--- src/rtl/icarus_fetch_pkg.sv ---
// Shared types for the instruction-fetch sequencing controller: FSM states,
// PC-source mux select codes and the pending-redirect kind.
package icarus_fetch_pkg;

    typedef enum logic [1:0] {
        RUN        = 2'd0,
        WAIT_MEM   = 2'd1,
        WAIT_REDIR = 2'd2
    } fetch_state_e;

    // {Jump, Branch} encoding of the PC source mux; 2'b11 is never driven.
    localparam logic [1:0] SEL_SEQ    = 2'b00;
    localparam logic [1:0] SEL_BRANCH = 2'b01;
    localparam logic [1:0] SEL_JUMP   = 2'b10;

    typedef enum logic [1:0] {
        PEND_NONE   = 2'd0,
        PEND_BRANCH = 2'd1,
        PEND_JUMP   = 2'd2
    } pend_kind_e;

endpackage

--- src/rtl/fetch_controller_if.sv ---
// Request/control bundle between the fetch controller (master) and the
// pipeline datapath (slave).
interface fetch_controller_if #(
    parameter int DEST_W = 32,
    parameter int PERF_W = 32
);
    // Requests are level signals sampled every cycle; there is no valid/ready
    // pairing, a request that is not acted on is simply re-asserted by its source.
    logic              BranchReq;
    logic [DEST_W-1:0] BranchDestIn;
    logic              JumpReq;
    logic [DEST_W-1:0] JumpDestIn;
    logic              LoadUse;
    logic              MemBusy;
    logic              PCWrite;
    logic              Jump;
    logic              Branch;
    logic [DEST_W-1:0] BranchDest;
    logic [DEST_W-1:0] JumpDest;
    logic              IFIDWrite;
    logic              IFIDFlush;
    logic              IDEXFlush;
    logic [PERF_W-1:0] StallCount;
    logic [PERF_W-1:0] FlushCount;

    modport master (
        input  BranchReq, BranchDestIn, JumpReq, JumpDestIn, LoadUse, MemBusy,
        output PCWrite, Jump, Branch, BranchDest, JumpDest,
               IFIDWrite, IFIDFlush, IDEXFlush, StallCount, FlushCount
    );

    modport slave (
        output BranchReq, BranchDestIn, JumpReq, JumpDestIn, LoadUse, MemBusy,
        input  PCWrite, Jump, Branch, BranchDest, JumpDest,
               IFIDWrite, IFIDFlush, IDEXFlush, StallCount, FlushCount
    );
endinterface

--- src/rtl/fetch_controller_sat_counter.sv ---
// Saturating up-counter with async reset and synchronous clear.
module sat_counter #(
    parameter int WIDTH = 32
) (
    input  logic             clk,
    input  logic             rst,
    input  logic             inc,
    input  logic             clear,
    output logic [WIDTH-1:0] count
);
    logic [WIDTH-1:0] count_q;
    logic [WIDTH-1:0] count_d;

    always_comb begin
        count_d = count_q;
        if (clear) begin
            count_d = '0;
        end else if (inc && (count_q != {WIDTH{1'b1}})) begin
            count_d = count_q + 1'b1;
        end
    end

    always_ff @(posedge clk or posedge rst) begin
        if (rst) begin
            count_q <= '0;
        end else begin
            count_q <= count_d;
        end
    end

    assign count = count_q;
endmodule

--- src/rtl/fetch_controller.sv ---
// Fetch-stage sequencing: PC advance/hold/redirect, IF/ID and ID/EX controls,
// redirect capture across memory waits. Perf counters built under FETCH_PERF_CNT_EN.
module fetch_controller
    import icarus_fetch_pkg::*;
#(
    parameter int DEST_W = 32,
    parameter int PERF_W = 32
) (
    input  logic                Clock,
    input  logic                Reset,
    fetch_controller_if.master  bus,
    output fetch_state_e        dbg_state
);
    fetch_state_e      state_q, state_d;
    pend_kind_e        pend_kind_q, pend_kind_d;
    logic [DEST_W-1:0] pend_dest_q, pend_dest_d;
    pend_kind_e        rep_kind;
    logic [DEST_W-1:0] rep_dest;
    logic              pc_write, ifid_write, ifid_flush, idex_flush;
    logic [1:0]        sel;
    logic [DEST_W-1:0] branch_dest, jump_dest;
    logic [PERF_W-1:0] stall_count, flush_count;

    always_comb begin
        state_d     = state_q;
        pend_kind_d = pend_kind_q;
        pend_dest_d = pend_dest_q;
        rep_kind    = pend_kind_q;
        rep_dest    = pend_dest_q;
        pc_write    = 1'b0;
        ifid_write  = 1'b0;
        ifid_flush  = 1'b0;
        idex_flush  = 1'b0;
        sel         = SEL_SEQ;
        branch_dest = bus.BranchDestIn;
        jump_dest   = bus.JumpDestIn;
        if (!Reset) begin
            unique case (state_q)
                RUN, WAIT_MEM: begin
                    if (!bus.MemBusy) begin
                        state_d = RUN;
                        if (bus.BranchReq) begin
                            sel = SEL_BRANCH; pc_write = 1'b1; ifid_write = 1'b1;
                            ifid_flush = 1'b1; idex_flush = 1'b1;
                        end else if (bus.LoadUse) begin
                            idex_flush = 1'b1;
                        end else if (bus.JumpReq) begin
                            sel = SEL_JUMP; pc_write = 1'b1; ifid_write = 1'b1;
                            ifid_flush = 1'b1;
                        end else begin
                            pc_write = 1'b1; ifid_write = 1'b1;
                        end
                    end else begin
                        // Memory wait: PC holds; any redirect is captured for replay.
                        state_d = WAIT_MEM;
                        if (bus.BranchReq) begin
                            ifid_write = 1'b1; ifid_flush = 1'b1; idex_flush = 1'b1;
                            state_d = WAIT_REDIR;
                            pend_kind_d = PEND_BRANCH; pend_dest_d = bus.BranchDestIn;
                        end else if (bus.LoadUse) begin
                            idex_flush = 1'b1;
                        end else begin
                            ifid_write = 1'b1; ifid_flush = 1'b1;
                            if (bus.JumpReq) begin
                                state_d = WAIT_REDIR;
                                pend_kind_d = PEND_JUMP; pend_dest_d = bus.JumpDestIn;
                            end
                        end
                    end
                end
                WAIT_REDIR: begin
                    ifid_write = 1'b1;
                    ifid_flush = 1'b1;
                    // ID carries only bubbles here, so only an EX branch can supersede.
                    if (bus.BranchReq) begin
                        idex_flush = 1'b1;
                        rep_kind = PEND_BRANCH;
                        rep_dest = bus.BranchDestIn;
                    end
                    pend_kind_d = rep_kind;
                    pend_dest_d = rep_dest;
                    if (!bus.MemBusy) begin
                        pc_write = 1'b1;
                        state_d = RUN;
                        if (rep_kind == PEND_BRANCH) begin
                            sel = SEL_BRANCH; branch_dest = rep_dest;
                        end else begin
                            sel = SEL_JUMP; jump_dest = rep_dest;
                        end
                        pend_kind_d = PEND_NONE;
                        pend_dest_d = '0;
                    end
                end
                default: state_d = RUN;
            endcase
        end
    end

    always_ff @(posedge Clock or posedge Reset) begin
        if (Reset) begin
            state_q     <= RUN;
            pend_kind_q <= PEND_NONE;
            pend_dest_q <= '0;
        end else begin
            state_q     <= state_d;
            pend_kind_q <= pend_kind_d;
            pend_dest_q <= pend_dest_d;
        end
    end

`ifdef FETCH_PERF_CNT_EN
    sat_counter #(.WIDTH(PERF_W)) u_stall_cnt (
        .clk(Clock), .rst(Reset), .inc(!pc_write && !Reset), .clear(1'b0), .count(stall_count)
    );
    sat_counter #(.WIDTH(PERF_W)) u_flush_cnt (
        .clk(Clock), .rst(Reset), .inc(ifid_flush || idex_flush), .clear(1'b0), .count(flush_count)
    );
`else
    assign stall_count = {PERF_W{1'b0}};
    assign flush_count = {PERF_W{1'b0}};
`endif

    assign bus.PCWrite    = pc_write;
    assign bus.Jump       = sel[1];
    assign bus.Branch     = sel[0];
    assign bus.BranchDest = branch_dest;
    assign bus.JumpDest   = jump_dest;
    assign bus.IFIDWrite  = ifid_write;
    assign bus.IFIDFlush  = ifid_flush;
    assign bus.IDEXFlush  = idex_flush;
    assign bus.StallCount = stall_count;
    assign bus.FlushCount = flush_count;
    assign dbg_state      = state_q;
endmodule

--- src/flat_wrapper.sv ---
// flat-port wrapper written by rule: the top's interface ports become plain ports
module fetch_controller_flat import icarus_fetch_pkg::*;
#(
    parameter int DEST_W = 32,
    parameter int PERF_W = 32
)
  (Clock, Reset, dbg_state, bus_BranchReq, bus_BranchDestIn, bus_JumpReq, bus_JumpDestIn, bus_LoadUse, bus_MemBusy, bus_PCWrite, bus_Jump, bus_Branch, bus_BranchDest, bus_JumpDest, bus_IFIDWrite, bus_IFIDFlush, bus_IDEXFlush, bus_StallCount, bus_FlushCount);
  fetch_controller_if #(.DEST_W(DEST_W), .PERF_W(PERF_W)) bus_i ();
  input  logic Clock;
  input  logic Reset;
  output fetch_state_e dbg_state;
  input wire logic [$bits(bus_i.BranchReq)-1:0] bus_BranchReq;
  input wire logic [$bits(bus_i.BranchDestIn)-1:0] bus_BranchDestIn;
  input wire logic [$bits(bus_i.JumpReq)-1:0] bus_JumpReq;
  input wire logic [$bits(bus_i.JumpDestIn)-1:0] bus_JumpDestIn;
  input wire logic [$bits(bus_i.LoadUse)-1:0] bus_LoadUse;
  input wire logic [$bits(bus_i.MemBusy)-1:0] bus_MemBusy;
  output wire logic [$bits(bus_i.PCWrite)-1:0] bus_PCWrite;
  output wire logic [$bits(bus_i.Jump)-1:0] bus_Jump;
  output wire logic [$bits(bus_i.Branch)-1:0] bus_Branch;
  output wire logic [$bits(bus_i.BranchDest)-1:0] bus_BranchDest;
  output wire logic [$bits(bus_i.JumpDest)-1:0] bus_JumpDest;
  output wire logic [$bits(bus_i.IFIDWrite)-1:0] bus_IFIDWrite;
  output wire logic [$bits(bus_i.IFIDFlush)-1:0] bus_IFIDFlush;
  output wire logic [$bits(bus_i.IDEXFlush)-1:0] bus_IDEXFlush;
  output wire logic [$bits(bus_i.StallCount)-1:0] bus_StallCount;
  output wire logic [$bits(bus_i.FlushCount)-1:0] bus_FlushCount;
  assign bus_i.BranchReq = bus_BranchReq;
  assign bus_i.BranchDestIn = bus_BranchDestIn;
  assign bus_i.JumpReq = bus_JumpReq;
  assign bus_i.JumpDestIn = bus_JumpDestIn;
  assign bus_i.LoadUse = bus_LoadUse;
  assign bus_i.MemBusy = bus_MemBusy;
  assign bus_PCWrite = bus_i.PCWrite;
  assign bus_Jump = bus_i.Jump;
  assign bus_Branch = bus_i.Branch;
  assign bus_BranchDest = bus_i.BranchDest;
  assign bus_JumpDest = bus_i.JumpDest;
  assign bus_IFIDWrite = bus_i.IFIDWrite;
  assign bus_IFIDFlush = bus_i.IFIDFlush;
  assign bus_IDEXFlush = bus_i.IDEXFlush;
  assign bus_StallCount = bus_i.StallCount;
  assign bus_FlushCount = bus_i.FlushCount;
  fetch_controller #(.DEST_W(DEST_W), .PERF_W(PERF_W)) u_core (.Clock(Clock), .Reset(Reset), .bus(bus_i), .dbg_state(dbg_state));
endmodule
--- config.mk ---
export PLATFORM = ihp-sg13g2
export DESIGN_NAME = fetch_controller_flat
export DESIGN_NICKNAME = d
export VERILOG_FILES = /design/src/rtl/icarus_fetch_pkg.sv /design/src/rtl/fetch_controller_if.sv /design/src/rtl/fetch_controller_sat_counter.sv /design/src/rtl/fetch_controller.sv /design/src/flat_wrapper.sv
export SDC_FILE = /design/constraint.sdc
export NUM_CORES = 1
export LEC_CHECK = 0
export BUFFER_PORTS_ARGS = -buffer_cell sg13g2_buf_2
export CAP_MARGIN = 20
export CORE_ASPECT_RATIO = 1.1
export CORE_UTILIZATION = 50
export CTS_CLUSTER_DIAMETER = 200
export DETAILED_ROUTE_END_ITERATION = 12
export PLACE_DENSITY = 0.85
export REMOVE_ABC_BUFFERS = 1
export SLEW_MARGIN = 15
export SYNTH_ARGS = -nofsm -noshare
export SYNTH_HDL_FRONTEND = slang
export SYNTH_SLANG_ARGS = --single-unit
--- constraint.sdc ---
create_clock -name Clock -period 3.61 [get_ports Clock]
set_input_delay 0.722 -clock Clock [delete_from_list [all_inputs] [get_ports Clock]]
set_output_delay 0.722 -clock Clock [all_outputs]
set_load 0.03 [all_outputs]
; Yosys cells after proc, flatten, opt, wreduce, memory -nomap -nowiden
; Index checks and enable logic that the tools add are counted.
[word_totals]
register_bits = 36
input_bits = 70
[classes]
n_eq_ne = 7
muxes = 57
bitwise_logic = 1
n_reduce_logical = 5
[op_table]
columns = op, n
row1 = 32-bit 2-to-1 mux, 14
row2 = 32-bit case mux with 2 select lines, 1
row3 = 2-bit 2-to-1 mux, 20
row4 = 1-bit 2-to-1 mux, 15
row5 = 2-bit case mux with 2 select lines, 3
row6 = 1-bit case mux with 2 select lines, 4
row7 = 3-bit inequality test (second input constant), 2
row8 = 5-bit AND reduction, 1
row9 = 2-bit by 1-bit == test with 1-bit output (second input constant), 2
row10 = 2-bit inequality test (second input constant), 2
row11 = 2-bit == test (second input constant), 1
row12 = 2-bit zero test, 1
row13 = 2-bit AND reduction, 1
row14 = 2-bit nonzero test, 1
row15 = 2-bit OR reduction, 1
row16 = 1-bit NOT, 1

; Longest topological paths before layout
; Gate-level depths: netlist of the first run.
[depth]
ltp_word = 8
depth_mapped = 8
depth_no_buf = 4

; Worst setup path before layout of the first run
; OpenSTA, ideal clock, no wires.
[synth_timing]
path_kind = input to output
start = input port bus_MemBusy
end = output port bus_JumpDest[0]
arrival_time_ps = 1565
t_required_ps = 2888
slack_ps = 1323
path_stages = 7
path_buffers = 3
cell_sequence = buf_2 -> or2_1 -> nor4_2 -> buf_4 -> buf_2 -> nor2_1 -> a21oi_1
[synth_between]
elab_chain_cells = 3
[synth_rtl]
columns = element, line_no
row1 = "start, declared", flat_wrapper.sv:17  ; input wire logic [$bits(bus_i.MemBusy)-1:0] bus_MemBusy;
row2 = 32-bit 2-to-1 mux, fetch_controller.sv:82  ; if (!bus.MemBusy) begin
row3 = 32-bit 2-to-1 mux, fetch_controller.sv:38  ; unique case (state_q)
row4 = 32-bit 2-to-1 mux, fetch_controller.sv:37  ; if (!Reset) begin
row5 = "end, declared", flat_wrapper.sv:22  ; output wire logic [$bits(bus_i.JumpDest)-1:0] bus_JumpDest;
; Every way passes these cells.

; Final worst setup path of the first run
[layout_timing]
start = input port bus_BranchReq
end = output port bus_BranchDest[26]
[layout_between]
elab_chain_cells = 8
elab_cells_between_ends = 9
[layout_rtl]
columns = element, line_no
row1 = "start, declared", flat_wrapper.sv:12  ; input wire logic [$bits(bus_i.BranchReq)-1:0] bus_BranchReq;
row2 = 2-bit 2-to-1 mux, fetch_controller.sv:75  ; if (bus.BranchReq) begin
row3 = 2-bit 2-to-1 mux, fetch_controller.sv:38
row4 = 2-bit 2-to-1 mux, fetch_controller.sv:37
row5 = 2-bit by 1-bit == test with 1-bit output, fetch_controller.sv:85  ; if (rep_kind == PEND_BRANCH) begin
row6 = 32-bit 2-to-1 mux *, fetch_controller.sv:85
row7 = 32-bit 2-to-1 mux *, fetch_controller.sv:82
row8 = 32-bit 2-to-1 mux *, fetch_controller.sv:38
row9 = 32-bit 2-to-1 mux *, fetch_controller.sv:37
row10 = "end, declared", flat_wrapper.sv:21  ; output wire logic [$bits(bus_i.BranchDest)-1:0] bus_BranchDest;
; Every way passes the cells marked *; elsewhere a longest branch is shown, timed or not. The select of a mux whose other input is x is not followed.

==> impl_metrics.csv, run 1 <==
group,metric,value,unit
hold_path,hold_path_class,"reg2reg",
timing,relSlewSlack,0.712,
power,finalPower,1.88,mW
clocking,cts_resized,0,
die,die_area,22700,sq um
die,pin_count,206,
setup_path,critPathArrivalTime,2.11,ns
setup_path,crit_slowest_cell,"buf_1",
timing,drv_fanout,0,
clocking,cts_tree,"done",
hold_path,hold_path_depth,2,
final_layout,finalInstanceArea,8040,sq um
setup_path,end_kind,"output port",
setup_path,critPathLaunchType,"primary input",
place,dp.cells,673,
yosys,yosys_warnings,1,
setup_path,cp_num_buf_inv,5,
yosys,synth_area_leaders,"dfrbpq_1 26%, mux2_1 17%, a21oi_1 9.6%, buf_1 9.3%, nor3_1 6.8%",
setup_path,worstReg2RegStart,"u_core.dbg_state[1]",
clocking,numCtsBuffers,9,
power,vdd_drop_max,2.54,mV
final_layout,final_common_cell,"buf_2",
global_routing,grt_first_pass_wirelength,26300,um
hold_path,min_from,"u_core.pend_kind_q[0]",
clocking,hold_buffers,0,
timing,hold_ws,0.290,ns
yosys,ys_types,26,
place,placed_cell_area,7890,sq um
power,p_leak,340,nW
die,start_util,0.520,
drt,ant_nets,0,
drt,wirelength,17300,um
final_layout,finish.net_count,754,
final_layout,drive_gt1_frac,0.226,
die,core_area,12900,sq um
global_routing,grt.total_usage,0.0992,
setup_path,slowest_delay,0.23,ns
run,maxCapViolations,0,
global_routing,gr-total-overflow,0,
setup_path,r2r-end,"u_core.pend_dest_q[27]",
setup_path,cp_cell_sequence,"buf_2, buf_1, o21ai_1, or4_1, buf_1, buf_1, mux2_1, buf_2",
timing,report.final.slew_viol_count,0,
final_layout,regArea,1760,sq um
die,die_h,156,um
clocking,cts_setup_buffers,0,
drt,drc,0,
timing,fin_skew,0.00247,ns
power,cellPowerDensity,234,nW/um^2
final_layout,diodes,0,
clocking,htreeDepth,3,
drt,via_count,3924,
final_layout,syn2layout_area_growth,20.0,%
global_routing,grt_max_degree,9,
place,dp_hpwl,14700,um
timing,setup_viol,0,
clocking,root_buffer,"buf_4",
place,io_buffers,141,
final_layout,layout_common_cells,"143 x buf_2, 71 x a21oi_1, 65 x buf_1",
yosys,syn-instance-count,513,
timing,grt_setup_unrepaired,"false",
hold_path,hold-path-endpoint,"u_core.pend_kind_q[0]",
status,status,"completed",
timing,period_share,0.784,
drt,firstDrtPassIters,4,
setup_path,cp.required,2.89,ns
clocking,clk_latency,0.22,ns
setup_path,cp_top_family,"buffers and inverters",
timing,fin_crit,2.83,ns
timing,clock.fmax,353,MHz
yosys,ys_ff_latch,36,
yosys,synth_area_leader_cell,"dfrbpq_1",
drt,drtIter0Drc,262,
setup_path,crit_fanout,8,
yosys,synth_top_area_frac,0.263,
setup_path,cpMostUsedCell,"buf_1",
timing,finalSetupTns,0,ns
clocking,clockBufferDepth,2,
drt,wire_per_inst,25.3,um
die,rows,31,
place,place.gp.congestion,0.578,
yosys,syn_area,6700,sq um
global_routing,grt_pass1_vias,3896,
final_layout,n_fill_cell,726,
die,die_w,145,um
timing,worst_pin_slew,0.721,ns
setup_path,reg2regPathDepth,5,
timing,final_hold_viol_count,0,
final_layout,final_cells,686,
die,tapCellCount,0,
clocking,clock_sinks,36,
yosys,synth-seq-area-share,0.263,
final_layout,multi_input_area,3760,sq um
yosys,syn_avg_cell_area,13.1,sq um
clocking,clkTransAtPathRegs,0.04,ns
global_routing,antenna_found_initial,0,
setup_path,path_class,"in2out",
drt,routed_via_density,5.72,
setup_path,rrSetupSlack,1.73,ns
-- tightest hold or removal path, cell delays in order, from the launching register on --
cell	delay [ns]
dfrbpq_1	0.18
a21oi_1	0.05
a21oi_1	0.03
-- routing by layer --
metal / up-vias / track usage / wire length, um / part of all wire
Metal5: - / 0 / 35 / 0.0020
Metal4: 2 / 0.00167 / 657 / 0.038
Metal3: 136 / 0.154 / 7600 / 0.44
Metal2: 1759 / 0.256 / 9050 / 0.52
Metal1: 2027 / - / - / -
-- area by class of cell --
type,instances,share of cell area
tie cells,64,0.0577
inverters,24,0.0162
multi-input cells,341,0.468
clock buffers,9,0.0162
flip-flops and latches,36,0.219
clock inverters,4,0.00271
repair buffers,208,0.220
-- stage by stage --
stage | utilization | setup slack [ns]
finish | 0.624 | 0.779
CTS | 0.624 | 0.778
detailed placement | 0.613 | 0.784
global placement | 0.613 | 0.895
global route | 0.624 | 0.651
floorplan | - | 0.226
-- synthesized netlist by cell type, drive strengths merged --
cell    instances
a21o            3
nor2b          49
nor4           16
nand2b          3
nor2           41
nand2           1
a21oi          71
or4             1
inv            24
mux2           64
a221oi         18
dfrbpq         36
or2             2
buf           111
nand3           1
nor3           50
o21ai          19
a22oi           2
tielo           1
-- state kept, by name, indices dropped and copies added (netlist names) --
register            flops
u_core.dbg_state        2
u_core.pend_dest_q     32
u_core.pend_kind_q      2
-- power breakdown --
group | switching [mW] | total, mW | internal, mW
clock network | 0.0967 | 0.192 | 0.0947
registers | 0.119 | 0.913 | 0.794
logic | 0.417 | 0.778 | 0.361
total | 0.633 | 1.88 | 1.25
-- cells by family (layout without fill, tap and decap cells) --
| group | count (synthesis) | after routing | synth area share |
|---|---|---|---|
| mux | 64 | 64 | 0.173 |
| flops | 36 | 36 | 0.263 |
| other cells | 1 | 64 | 0.00108 |
| simple gates | 164 | 164 | 0.219 |
| buf+inv | 135 | 245 | 0.174 |
| compound gates | 113 | 113 | 0.170 |
-- worst max path at each step --
stage	startpoint	to	slack (ns)	cells after the start
3_5_place_dp	bus_BranchReq	bus_BranchDest[25]	0.78	8
4_1_cts	bus_BranchReq	bus_BranchDest[26]	0.78	8
3_3_place_gp	bus_BranchReq	bus_BranchDest[26]	0.89	8
5_1_grt	bus_BranchReq	bus_BranchDest[25]	0.65	8
6_report	bus_BranchReq	bus_BranchDest[26]	0.78	8
2_1_floorplan	bus_MemBusy	bus_JumpDest[0]	0.23	3
No activity file was read; power rests on OpenSTA's default activity.
==> run 2, diff against run 1 <==
- ABC_AREA: default -> 1
- CORE_UTILIZATION: 50 -> 45
- PLACE_DENSITY: 0.85 -> 0.81
- clock period: 3.61 -> 2.28 ns (I/O delays scaled with it)
==> run 2 against run 1 <==
Against the previous run: routed wire length is 0.58% lower; cell area is 0.70% lower; register-to-register slack worse by 0.86 ns; total power is 13% higher.
==> impl_metrics.csv, run 2 <==
group,metric,value,unit
final_layout,diodes,0,
die,pin_count,206,
drt,routed_via_density,5.07,
die,rows,33,
hold_path,min_from,"u_core.pend_dest_q[21]",
yosys,ys_types,23,
power,cellPowerDensity,266,nW/um^2
power,vdd_drop_max,5.38,mV
setup_path,critPathArrivalTime,1.58,ns
run,maxCapViolations,0,
timing,relSlewSlack,0.909,
timing,clock.fmax,490,MHz
yosys,yosysMostFrequentCell,"nand2_1",
clocking,numCtsBuffers,9,
global_routing,grt.total_usage,0.0918,
timing,period_share,0.895,
timing,hold_ws,0.298,ns
final_layout,finish.net_count,897,
yosys,synth_area_leaders,"nand2_1 32%, dfrbpq_1 27%, buf_1 7.7%, o21ai_1 7.5%, inv_1 5.4%",
clocking,cts_setup_buffers,0,
setup_path,crit_fanout,8,
clocking,root_buffer,"buf_4",
setup_path,cp_num_buf_inv,4,
place,dp_hpwl,14600,um
timing,drv_fanout,0,
setup_path,r2r-end,"u_core.pend_dest_q[4]",
setup_path,crit_slowest_cell,"dfrbpq_1",
setup_path,worstReg2RegStart,"u_core.dbg_state[1]",
clocking,clk_latency,0.23,ns
drt,drtIter0Drc,163,
setup_path,cp_top_family,"buffers and inverters",
setup_path,rrSetupSlack,0.87,ns
final_layout,syn2layout_area_growth,20.1,%
final_layout,largest_register,"u_core.pend_dest_q",
setup_path,critPathLaunchType,"register",
place,io_buffers,141,
power,p_leak,431,nW
clocking,cts_resized,0,
timing,finalSetupTns,0,ns
global_routing,grt_first_pass_wirelength,26200,um
final_layout,largest_register_ff_count,32,
timing,grt_setup_unrepaired,"false",
drt,wire_per_inst,20.8,um
yosys,synth_common_cells,"295 x nand2_1, 71 x buf_1, 66 x inv_1",
timing,final_hold_viol_count,0,
setup_path,slowest_delay,0.27,ns
power,p_int,1.45,mW
hold_path,hold_path_depth,2,
final_layout,layout_common_cells,"295 x nand2_1, 148 x buf_2, 70 x inv_1",
place,place.gp.congestion,0.591,
setup_path,path_class,"reg2out",
yosys,synth_top_area_frac,0.322,
yosys,synth-seq-area-share,0.265,
die,tapCellCount,0,
yosys,syn_area,6650,sq um
clocking,hold_buffers,0,
clocking,clkTransAtPathRegs,0.04,ns
clocking,htreeDepth,3,
yosys,yosys_warnings,1,
die,die_h,163,um
power,finalPower,2.13,mW
setup_path,reg2regPathDepth,9,
power,switching_share,0.319,
power,seq_power_share,0.530,
final_layout,drive_gt1_frac,0.200,
die,core_area,14400,sq um
yosys,syn_avg_cell_area,10.1,sq um
final_layout,final_common_cell,"nand2_1",
clocking,clock_sinks,36,
power,switchingPower,0.679,mW
hold_path,hold-path-endpoint,"u_core.pend_dest_q[21]",
die,die_w,151,um
global_routing,antenna_found_initial,0,
clocking,clockBufferDepth,2,
die,die_area,24500,sq um
power,combPwrFrac,0.326,
timing,report.final.slew_viol_count,0,
setup_path,cp.required,1.82,ns
power,clockPowerShare,0.143,
yosys,synth_area_leader_cell,"nand2_1",
yosys,ys_ff_latch,36,
hold_path,hold_path_class,"reg2reg",
global_routing,grt_pass1_vias,4185,
setup_path,cp_cell_sequence,"inv_2, nor2_2, nand2_2, nor2_2, nand2_2, buf_1, buf_1, o21ai_1, buf_2",
die,start_util,0.463,
yosys,synth_flop_cell,"dfrbpq_1",
drt,firstDrtPassIters,4,
clocking,cts_tree,"done",
timing,fin_skew,0.00562,ns
drt,via_count,4202,
global_routing,grt_max_degree,9,
yosys,syn-instance-count,658,
timing,worst_pin_slew,0.229,ns
setup_path,end_kind,"output port",
status,status,"completed",
global_routing,gr-total-overflow,0,
drt,ant_nets,0,
drt,drc,0,
timing,fin_crit,2.04,ns
timing,setup_viol,0,
drt,wirelength,17200,um
-- run 2: cell types whose count changed in the layout (fill, tap and decap cells not counted), sizes merged, moves of 35 or more --
cell	before	now
nand2	1	297
mux2	64	0
nor2b	49	0
nor3	50	2
inv	28	72
o21ai	19	55
a21oi	71	36
-- run 2: cell families after synthesis --
| family | after synthesis | synth area share |
|---|---|---|
| compound gates | 93 | 0.128 |
| buf+inv | 170 | 0.205 |
| flops | 36 | 0.265 |
| other cells | 1 | 0.00109 |
| simple gates | 358 | 0.401 |
-- run 2: worst min-delay path, cell delays in order (launching register included) --
cell,delay (ns)
dfrbpq_1,0.18
nand2_1,0.04
nand2_1,0.04
-- run 2: stage by stage --
step / area, sq um / instances / utilization / worst slack, ns
after floorplan: 6120 / 619 / - / 0.0404
after detailed placement: 7830 / 816 / 0.545 / 0.300
final: 7990 / 829 / 0.556 / 0.240
after global routing: 7990 / 829 / 0.556 / 0.0965
after CTS: 7990 / 829 / 0.556 / 0.216
after global placement: 7830 / 816 / 0.545 / 0.365
-- run 2: worst max path at each step --
stage                   startpoint                  to  slack (ns)  depth (start not counted)
2_1_floorplan          bus_MemBusy   bus_BranchDest[0]        0.04                          4
3_3_place_gp           bus_MemBusy  bus_BranchDest[10]        0.37                          9
3_5_place_dp           bus_MemBusy    bus_JumpDest[12]        0.30                         10
4_1_cts        u_core.dbg_state[1]    bus_JumpDest[12]        0.22                         10
5_1_grt        u_core.dbg_state[1]    bus_JumpDest[12]         0.1                         10
6_report       u_core.dbg_state[1]    bus_JumpDest[25]        0.24                          9
-- run 2: area by class of cell --
cell class / instances / area [sq um]
Sequential cell: 36 / 1760
Inverter: 68 / 377
Multi-Input combinational cell: 451 / 3510
Clock buffer: 9 / 131
Fill cell: 883 / 6380
Tie cell: 64 / 464
Clock inverter: 4 / 21.8
Timing Repair Buffer: 197 / 1710
-- run 2: layer usage --
metal | vias to the layer above | global-route usage | wire (um)
Metal1 | 2240 | - | -
Metal2 | 1853 | 0.229 | 8970
Metal3 | 109 | 0.146 | 7820
Metal4 | 0 | 0 | 459
Metal5 | - | 0 | 0
-- run 2: power groups by stage --
stage          Clock, mW  Sequential (mW)  Combinational (mW)
6_report           0.305             1.13               0.694
5_1_grt            0.337             1.14               0.770
3_5_place_dp           0             1.14               0.684
2_1_floorplan          0             1.12               0.456
4_1_cts            0.311             1.13               0.688
3_3_place_gp           0             1.13               0.665
==> run 3, diff against run 2 <==
- REMOVE_ABC_BUFFERS: 1 -> default
==> run 3 against run 2 <==
Against the previous run: count of clock-buffer cells in the layout is the same; utilization is essentially flat; sequential power is essentially flat; critical endpoint is now bus_BranchDest[0]; largest cell class unchanged; highest routed layer unchanged.
==> impl_metrics.csv, run 3 (synthesis results as in run 2) <==
group,metric,value,unit
die,pin_count,206,
global_routing,grt_max_degree,9,
final_layout,drive_gt1_frac,0.194,
setup_path,rrSetupSlack,0.93,ns
clocking,clock_sinks,36,
timing,fin_crit,2.10,ns
power,vdd_drop_max,7.28,mV
global_routing,antenna_found_initial,0,
power,p_leak,423,nW
timing,period_share,0.920,
die,die_h,163,um
drt,ant_nets,0,
power,cellPowerDensity,266,nW/um^2
drt,firstDrtPassIters,4,
hold_path,hold_path_class,"reg2reg",
setup_path,cp_num_buf_inv,4,
drt,via_count,4112,
setup_path,end_kind,"output port",
place,dp.cells,818,
setup_path,reg2regPathDepth,8,
run,maxCapViolations,0,
clocking,cts_setup_buffers,0,
setup_path,crit_path_end,"bus_BranchDest[0]",
setup_path,worstReg2RegStart,"u_core.dbg_state[1]",
final_layout,final_cells,831,
clocking,clk_latency,0.23,ns
timing,setup_viol,0,
final_layout,syn2layout_area_growth,20.0,%
final_layout,multi_input_area,3510,sq um
die,die_area,24500,sq um
final_layout,n_fill_cell,904,
final_layout,final_common_cell,"nand2_1",
timing,finalSetupTns,0,ns
drt,wirelength,17200,um
timing,grt_setup_unrepaired,"false",
die,die_w,151,um
clocking,root_buffer,"buf_4",
drt,routed_via_density,4.95,
timing,worst_pin_slew,0.228,ns
drt,routed-wl-metal4,442,um
final_layout,layout_common_cells,"295 x nand2_1, 143 x buf_2, 70 x inv_1",
setup_path,critPathArrivalTime,1.64,ns
final_layout,largest_register,"u_core.pend_dest_q",
timing,relSlewSlack,0.909,
global_routing,grt_first_pass_wirelength,26400,um
clocking,clockBufferDepth,2,
global_routing,grt_pass1_vias,4283,
place,io_buffers,141,
setup_path,critPathLaunchType,"register",
setup_path,r2r-end,"u_core.pend_dest_q[29]",
drt,wl_metal2,8960,um
global_routing,gr-total-overflow,0,
timing,fin_skew,0.0101,ns
final_layout,diodes,0,
timing,drv_fanout,0,
clocking,clkTransAtPathRegs,0.05,ns
final_layout,finish.net_count,899,
die,rows,33,
die,core_area,14400,sq um
drt,drc,0,
timing,report.final.slew_viol_count,0,
setup_path,crit_fanout,8,
drt,route.metal3.wl,7810,um
setup_path,cp_top_family,"buffers and inverters",
place,dp_hpwl,14800,um
timing,clock.fmax,477,MHz
setup_path,cp.required,1.82,ns
setup_path,crit_slowest_cell,"dfrbpq_1",
setup_path,cpMostUsedCell,"buf_2",
place,place.gp.congestion,0.616,
setup_path,path_class,"reg2out",
die,tapCellCount,0,
final_layout,regArea,1760,sq um
status,status,"completed",
clocking,cts_tree,"done",
setup_path,startpoint,"u_core.dbg_state[1]",
clocking,cts_resized,0,
clocking,htreeDepth,3,
clocking,hold_buffers,0,
drt,drtIter0Drc,289,
final_layout,largest_register_ff_count,32,
drt,wire_per_inst,20.7,um
setup_path,cp_num_cells,9,
timing,final_hold_viol_count,0,
die,start_util,0.463,
setup_path,cp_cell_sequence,"inv_2, nor2_2, nand2_2, nor3_2, buf_2, buf_1, nand2_1, o21ai_1, buf_2",
global_routing,grt.total_usage,0.0913,
clocking,numCtsBuffers,9,
setup_path,slowest_delay,0.29,ns
-- run 3: cell types whose count changed in the layout (fill, tap and decap cells not counted), sizes merged --
cell	delta
buf	+2
-- run 3: metrics by stage --
| step | total power, mW | util | worst slack (ns) | hold WS (ns) | cell area (sq um) |
|---|---|---|---|---|---|
| 6_report | 2.12 | 0.556 | 0.182 | 0.298 | 7980 |
| 5_1_grt | 2.24 | 0.556 | 0.0475 | 0.319 | 7980 |
| 4_1_cts | 2.12 | 0.556 | 0.195 | 0.297 | 7980 |
| 3_5_place_dp | 1.82 | 0.545 | 0.263 | 0.284 | 7830 |
| 3_3_place_gp | 1.80 | 0.545 | 0.350 | 0.283 | 7830 |
| 2_1_floorplan | 1.64 | - | 0.530 | 0.270 | 7110 |
-- run 3: cell type report --
cell class,instances,share of cell area
Clock buffer,9,0.0164
Clock inverter,4,0.00273
Inverter,68,0.0473
Multi-Input combinational cell,451,0.440
Sequential cell,36,0.221
Tie cell,64,0.0582
Timing Repair Buffer,199,0.214
-- run 3: worst reg2reg max path: stages, from the launching register on --
cell	delay (ns)
dfrbpq_1	0.29
nand2_1	0.22
nand2_1	0.10
nand2_1	0.19
buf_1	0.21
nand2_1	0.07
nand2_1	0.06
nand2_1	0.04
nand2_1	0.05
-- run 3: layer usage --
layer / share of wire / global-route usage / up-vias
Metal5: 0 / 0 / -
Metal4: 0.026 / 0.000550 / 0
Metal3: 0.45 / 0.150 / 76
Metal2: 0.52 / 0.221 / 1791
Metal1: - / - / 2245
-- run 3: how the worst min path moves through the flow --
stage                           startpoint  cells after the start                      to
floorplan           u_core.pend_dest_q[11]                      2  u_core.pend_dest_q[11]
finish              u_core.pend_dest_q[24]                      2  u_core.pend_dest_q[24]
global placement    u_core.pend_dest_q[12]                      2  u_core.pend_dest_q[12]
detailed placement   u_core.pend_dest_q[6]                      2   u_core.pend_dest_q[6]
global route        u_core.pend_dest_q[27]                      2  u_core.pend_dest_q[27]
CTS                  u_core.pend_dest_q[6]                      2   u_core.pend_dest_q[6]
-- run 3: report_power, final --
group | total [mW] | switching [mW] | internal, mW
combinational | 0.693 | 0.467 | 0.226
clock | 0.299 | 0.149 | 0.150
sequential | 1.13 | 0.0603 | 1.07
total | 2.12 | 0.676 | 1.45
